==> config.mk <==
export PLATFORM = asap7
export DESIGN_NAME = piso_tx
export DESIGN_NICKNAME = d
export VERILOG_FILES = /design/src/rtl/piso_tx.sv
export SDC_FILE = /design/constraint.sdc
export NUM_CORES = 1
export LEC_CHECK = 0
export BUFFER_PORTS_ARGS = -buffer_cell BUFx2_ASAP7_75t_R
export CAP_MARGIN = 15
export CELL_PAD_IN_SITES_DETAIL_PLACEMENT = 1
export CELL_PAD_IN_SITES_GLOBAL_PLACEMENT = 2
export CORE_MARGIN = 1.5
export CORE_UTILIZATION = 31
export CORNER = BC
export CTS_CLUSTER_DIAMETER = 30
export DETAILED_ROUTE_END_ITERATION = 8
export PLACE_DENSITY_LB_ADDON = 0.1
export REMOVE_ABC_BUFFERS = 1
export SLEW_MARGIN = 20
export SYNTH_ARGS = -nofsm -noshare
export SYNTH_HDL_FRONTEND = slang
export SYNTH_SLANG_ARGS = --single-unit
==> constraint.sdc <==
# times in ps, capacitances in fF
create_clock -name clk -period 130 [get_ports clk]
set_input_delay 26 -clock clk [delete_from_list [all_inputs] [get_ports clk]]
set_output_delay 26 -clock clk [all_outputs]
set_load 1 [all_outputs]
==> src/rtl/piso_tx.sv <==
// Parallel-in serial-out transmitter: takes a word over a valid/ready load
// handshake and shifts it out one bit per clock, streaming words with no gap.
module piso_tx #(
   parameter int WIDTH     = 4,
   parameter bit MSB_FIRST = 1'b1
) (
   input  logic             clk,
   input  logic             rst,
   input  logic [WIDTH-1:0] d,
   input  logic             load_valid,
   output logic             load_ready,
   output logic             sout,
   output logic             sout_valid,
   output logic             done,
   output logic             busy
);

   localparam int CW = (WIDTH > 2) ? $clog2(WIDTH) : 1;
   localparam logic [CW-1:0] LAST = CW'(WIDTH - 1);

   typedef enum logic {
      IDLE,
      SHIFT
   } state_t;

   state_t           state_reg, state_next;
   logic [WIDTH-1:0] shift_reg, shift_next;
   logic [CW-1:0]    cnt_reg, cnt_next;
   logic [WIDTH-1:0] d_ordered;
   logic             last_bit;
   logic             accept;

   // Reorder the word once at load so the shifter always drains from its top bit.
   genvar gi;
   generate
      for (gi = 0; gi < WIDTH; gi++) begin : g_order
         if (MSB_FIRST) begin : g_msb
            assign d_ordered[gi] = d[gi];
         end else begin : g_lsb
            assign d_ordered[gi] = d[WIDTH-1-gi];
         end
      end
   endgenerate

   always_ff @(posedge clk or negedge rst) begin
      if (!rst) begin
         state_reg <= IDLE;
         shift_reg <= '0;
         cnt_reg   <= '0;
      end else begin
         state_reg <= state_next;
         shift_reg <= shift_next;
         cnt_reg   <= cnt_next;
      end
   end

   always_comb begin
      state_next = state_reg;
      shift_next = shift_reg;
      cnt_next   = cnt_reg;

      last_bit   = (state_reg == SHIFT) && (cnt_reg == LAST);
      load_ready = (state_reg == IDLE) || last_bit;
      accept     = load_valid && load_ready;

      busy       = (state_reg == SHIFT);
      sout_valid = busy;
      done       = last_bit;
      sout       = busy & shift_reg[WIDTH-1];

      case (state_reg)
         IDLE: begin
            if (accept) begin
               state_next = SHIFT;
               shift_next = d_ordered;
               cnt_next   = '0;
            end
         end
         SHIFT: begin
            if (accept) begin
               // Back-to-back reload on the last bit keeps the stream gapless.
               shift_next = d_ordered;
               cnt_next   = '0;
            end else if (last_bit) begin
               state_next = IDLE;
               shift_next = '0;
               cnt_next   = '0;
            end else begin
               shift_next = {shift_reg[WIDTH-2:0], 1'b0};
               cnt_next   = cnt_reg + CW'(1);
            end
         end
         default: begin
            state_next = IDLE;
         end
      endcase
   end

endmodule

== Word level (Yosys, flattened, before mapping) ==
Cells that the tools add are included.

* Eq/ne operators: 2
* Mux-type cells: 12
* Bitwise logic cells: 2
* Div/mod/pow operators: 0
* Reduce and logical (&&, ||, !) cells: 3
* $lt $le $gt $ge: 0
* Add/subtract/negate cells: 1
* $mul: 0
* Shifts and indexed selects: 0

{| class="wikitable"
|+ Operators with widths
! kind !! number
|-
| $mux W4 || 3
|-
| $pmux W4 S2 || 1
|-
| $mux W2 || 3
|-
| $pmux W2 S2 || 1
|-
| $mux W1 || 3
|-
| $add A2 B1 Y2 const B || 1
|-
| $eq A2 B2 Y1 const B || 1
|-
| $logic_and A1 B1 Y1 || 2
|-
| $ne A2 B2 Y1 const B || 1
|-
| $pmux W1 S2 || 1
|-
| $and A1 B1 Y1 || 1
|-
| $logic_or A1 B1 Y1 || 1
|-
| $not A1 Y1 || 1
|}

* Output and inout port bits: 5
* Bits in read-only memories: 0
* Word-level logic and storage cells: 23
* Register bits: 7
* Bits in writable memories: 0
* Bits of input ports: 7
* Memories: 0
* Latch bits: 0

== Depth between registers and ports, before layout ==
* Depth in word-level cells: 6
* Mapped depth: 4
* Mapped depth without buffers: 4

== Worst setup path before layout ==
Ideal clock, no wire load.

* Kind: flip-flop to flip-flop
* From: reg cnt_reg[0]
* To: reg shift_reg[1]
* Arrival: 117.3 ps
* Library setup time: 5.7 ps
* Required time: 124.3 ps
* Path slack: 7.0 ps
* Stages on the path, launching flop included: 4
* Path buffers: 0
* Period minus slack after synthesis: 123.0 ps
* Cells stage by stage: DFFASRHQNx1 NOR2x2 OA211x2 AO221x1

* Longest elaborated chain between the ends: 6
* Elaborated cells on any way between the ends: 8
* Classes of those cells: eq/ne (2); mux (3); reduce/logical (3)

{| class="wikitable"
|+ RTL lines
! item !! line !! RTL
|-
| from (decl) || 28 || <nowiki>logic [CW-1:0] cnt_reg, cnt_next;</nowiki>
|-
| from (signal assigned) || 53 || <nowiki>cnt_reg <= cnt_next;</nowiki>
|-
| $eq A2 B2 Y1 (*) || 62 || <nowiki>last_bit = (state_reg == SHIFT) && (cnt_reg == LAST);</nowiki>
|-
| $logic_and A1 B1 Y1 (*) || 62 ||
|-
| $logic_or A1 B1 Y1 || 63 || <nowiki>load_ready = (state_reg == IDLE) || last_bit;</nowiki>
|-
| $logic_and A1 B1 Y1 || 64 || <nowiki>accept = load_valid && load_ready;</nowiki>
|-
| $mux W4 || 80 || <nowiki>if (accept) begin</nowiki>
|-
| $pmux W4 S2 || 71 || <nowiki>case (state_reg)</nowiki>
|-
| to (signal assigned) || 52 || <nowiki>shift_reg <= shift_next;</nowiki>
|-
| to (decl) || 27 || <nowiki>logic [WIDTH-1:0] shift_reg, shift_next;</nowiki>
|}

Mark *: on every way between the ends. The rest lies on a longest branch, timed or not.
A chain may end at the register's enable or synchronous reset.

== Worst setup path in the final report ==
* From: reg state_reg, in the netlist busy
* To: out done

* Longest elaborated chain between the ends: 1

{| class="wikitable"
|+ RTL lines
! item !! line !! RTL
|-
| from (decl) || 26 || <nowiki>state_t state_reg, state_next;</nowiki>
|-
| from (signal assigned) || 51 || <nowiki>state_reg <= state_next;</nowiki>
|-
| $logic_and A1 B1 Y1 || 62 ||
|-
| to (decl) || 14 || <nowiki>output logic done,</nowiki>
|}

No other way between the ends.

==> results.sh <==
export IMPL_drv_cap=0
export IMPL_synth_area_leaders="DFFASRHQNx1, AO221x1, OA211x2"
export IMPL_fin_crit_sh=1.17
export IMPL_gp_congestion=0.494
export IMPL_netSwitchingPower_w=0.000185
export IMPL_grt_pass1_wl_um=212
export IMPL_p_clk_frac=0.138
export IMPL_grt_util_m3=0.0752
export IMPL_fin_skew_ps=1.62
export IMPL_clk_path_buf_depth=2
export IMPL_seq_area_um2=2.65
export IMPL_routed_via_density=4.55
export IMPL_wl_m3_um=69
export IMPL_synthArstFlopShare=1.00
export IMPL_ios=12
export IMPL_grt_busiest_layer="M3"
export IMPL_hold_violations=0
export IMPL_grt_max_degree=8
export IMPL_finalWorstSetupSlack_ps=-22.7
export IMPL_rows=15
export IMPL_avgSynthCellArea_um2=0.145
export IMPL_outcome="finished, violations left"
export IMPL_tightest_slew_ps=33.6
export IMPL_violations="setup timing"
export IMPL_vias=437
export IMPL_drive_above_1_share=0.500
export IMPL_die_x_um=7.21
export IMPL_combPwrFrac=0.566
export IMPL_wl_m4_um=13
export IMPL_fillers=125
export IMPL_synth_top_area_frac=0.483
export IMPL_syn_instance_count=38
export IMPL_coreArea_um2=16.8
export IMPL_die_height_um=7.21
export IMPL_synth_area_leader_cell="DFFASRHQNx1"
export IMPL_p_int_w=0.000331
export IMPL_hpwlAfterDp_um=106
export IMPL_r2r_start="busy"
export IMPL_leakagePower_nw=4.09
export IMPL_dp_slack_ps=3.22
export IMPL_startpoint_type="register"
export IMPL_hp_class="in -> async"
export IMPL_grt_use_total=0.0345
export IMPL_drt_initial_drc_count=24
export IMPL_layout_min_cycle_time_ps=153
export IMPL_clk_latency_ps=27
export IMPL_synthToLayoutAreaGrowth_pct=54.4
export IMPL_drtAntennaViolNets=0
export IMPL_totalWireLength_um=127
export IMPL_critPathRequiredTime_ps=104
export IMPL_yosys_warnings=1
export IMPL_fin_util=0.504
export IMPL_rr_endpoint="shift_reg[3]"
export IMPL_grt_use_m2=0.0569
export IMPL_die_area_um2=52.0
export IMPL_synth_seq_cells=7
export IMPL_setup_tns_ps=-122
export IMPL_port_buffers=11
export IMPL_fmax_ghz=6.55
export IMPL_drtPass1Iterations=3
export IMPL_start_util=0.326
export IMPL_ys_seq_area_frac=0.483
export IMPL_path_class="reg -> out"
export IMPL_multi_input_area_um2=2.17
export IMPL_power_density_nw_per_um2=60800
export IMPL_htreeDepth=1
export IMPL_slew_violations=0
export IMPL_setup_violations=10
export IMPL_r2r_slack_ps=-7
export IMPL_syn_area_um2=5.50
export IMPL_switching_share=0.358
export IMPL_grt_ovfl_total=0
export IMPL_final_area_um2=8.49
export IMPL_grt_pass1_vias=460
export IMPL_rsz0062_at_grt="yes"
export IMPL_numClockSinks=7
export IMPL_wl_m2_um=39
export IMPL_p_total_w=0.000516
export IMPL_placed_area_um2=7.65
export IMPL_largest_register_ffs=4
export IMPL_n_antenna_cell=0
export IMPL_cp_end_kind="primary output"
export IMPL_rr_worst_depth=5
export IMPL_ys_flop_type="DFFASRHQNx1"
export IMPL_arrival_ps=127
export IMPL_cts_inserted_buffers=3
export IMPL_m4_usage=0.0221
export IMPL_clock_root_buffer="BUFx2"
export IMPL_wl_per_cell_um=1.32
export IMPL_slew_headroom=0.895
export IMPL_drc_errors=0
export IMPL_peakVddDrop_mv=10.8
export IMPL_cp_max_fo=2
export IMPL_yosysUniqueCellTypes=19
export IMPL_tritoncts="built"
export IMPL_p_seq_frac=0.297
export IMPL_path_clk_slew_ps=12
export IMPL_final_nets=74
==> power groups by stage <==
stage | sequential, W | combinational, W | clock [W]
after floorplan | 0.000170 | 0.000139 | 0
after global placement | 0.000154 | 0.000237 | 0
after detailed placement | 0.000155 | 0.000244 | 0
after CTS | 0.000154 | 0.000294 | 0.0000718
after global routing | 0.000156 | 0.000305 | 0.0000750
final | 0.000153 | 0.000292 | 0.0000711
==> Yosys cell counts, types with 2 or more instances <==
master,n
NOR2x2,2
DFFASRHQNx1,7
NOR2x1,2
AO221x1,3
OR3x1,2
INVx1,7
OA211x2,3
==> worst max-delay path by stage <==
stage	start	end	slack, ps	cells past startpoint
5_1_grt	busy	done	-27	4
3_3_place_gp	cnt_reg[0]	load_ready	4	4
4_1_cts	busy	done	-23	4
6_report	busy	done	-23	4
3_5_place_dp	cnt_reg[0]	load_ready	3	4
2_1_floorplan	busy	shift_reg[0]	1	3
==> stage by stage <==
stage               instances  hold WS, ps
CTS                        96         5.44
finish                     96         5.07
detailed placement         87         31.2
global route               96         4.90
floorplan                  42         9.10
global placement           87         31.3
==> final cells by class <==
type | count | area share
clock buffers | 4 | 0.0344
inverters | 9 | 0.0533
multi-input cells | 19 | 0.256
flip-flops and latches | 7 | 0.313
well taps | 30 | 0.103
tie cells | 7 | 0.0361
repair buffers | 20 | 0.204
==> cell families after synthesis <==
kind of cell | count (synthesis) | synth area share
simple gates | 9 | 0.164
flops | 7 | 0.483
xor+xnor | 1 | 0.0292
other cells | 1 | 0.00796
buf+inv | 11 | 0.114
compound gates | 9 | 0.202
==> worst max-delay path, cell delays in order, from the launching register on <==
cell and delay (ps):
DFFASRHQNx1 46, BUFx6f 17, OR3x1 18, INVx1 7, BUFx3 12
==> cell usage in the layout (no fill, tap or decap) <==
| cell type | instances |
|---|---|
| OA211x2 | 3 |
| NOR2x1 | 2 |
| AO21x1 | 1 |
| BUFx2 | 13 |
| AO32x1 | 1 |
| AO221x1 | 3 |
| AND3x1 | 1 |
| NAND2x1 | 1 |
| XNOR2x2 | 1 |
| TIEHIx1 | 7 |
| OAI21x1 | 1 |
| DFFASRHQNx1 | 7 |
| AND2x2 | 1 |
| BUFx3 | 9 |
| INVx1 | 7 |
| INVx3 | 2 |
| BUFx6f | 2 |
| OR3x1 | 2 |
| NOR2x2 | 2 |
==> layer usage <==
layer	part of all wire	up-vias
M7	0	-
M6	0	0
M5	0.031	0
M4	0.10	9
M3	0.54	26
M2	0.31	229
M1	-	173
==> repair_timing <==
action                                  in CTS  in global routing
endpoints found under the setup margin       5                 10
gates resized for setup                      6                  0
hold buffers                                 1                  0
setup buffers                                4                  1
hold endpoints to repair                     7                  0
gates cloned                                 0                  0
pin swaps                                    5                  2
Power figures use the tool's default switching activity.
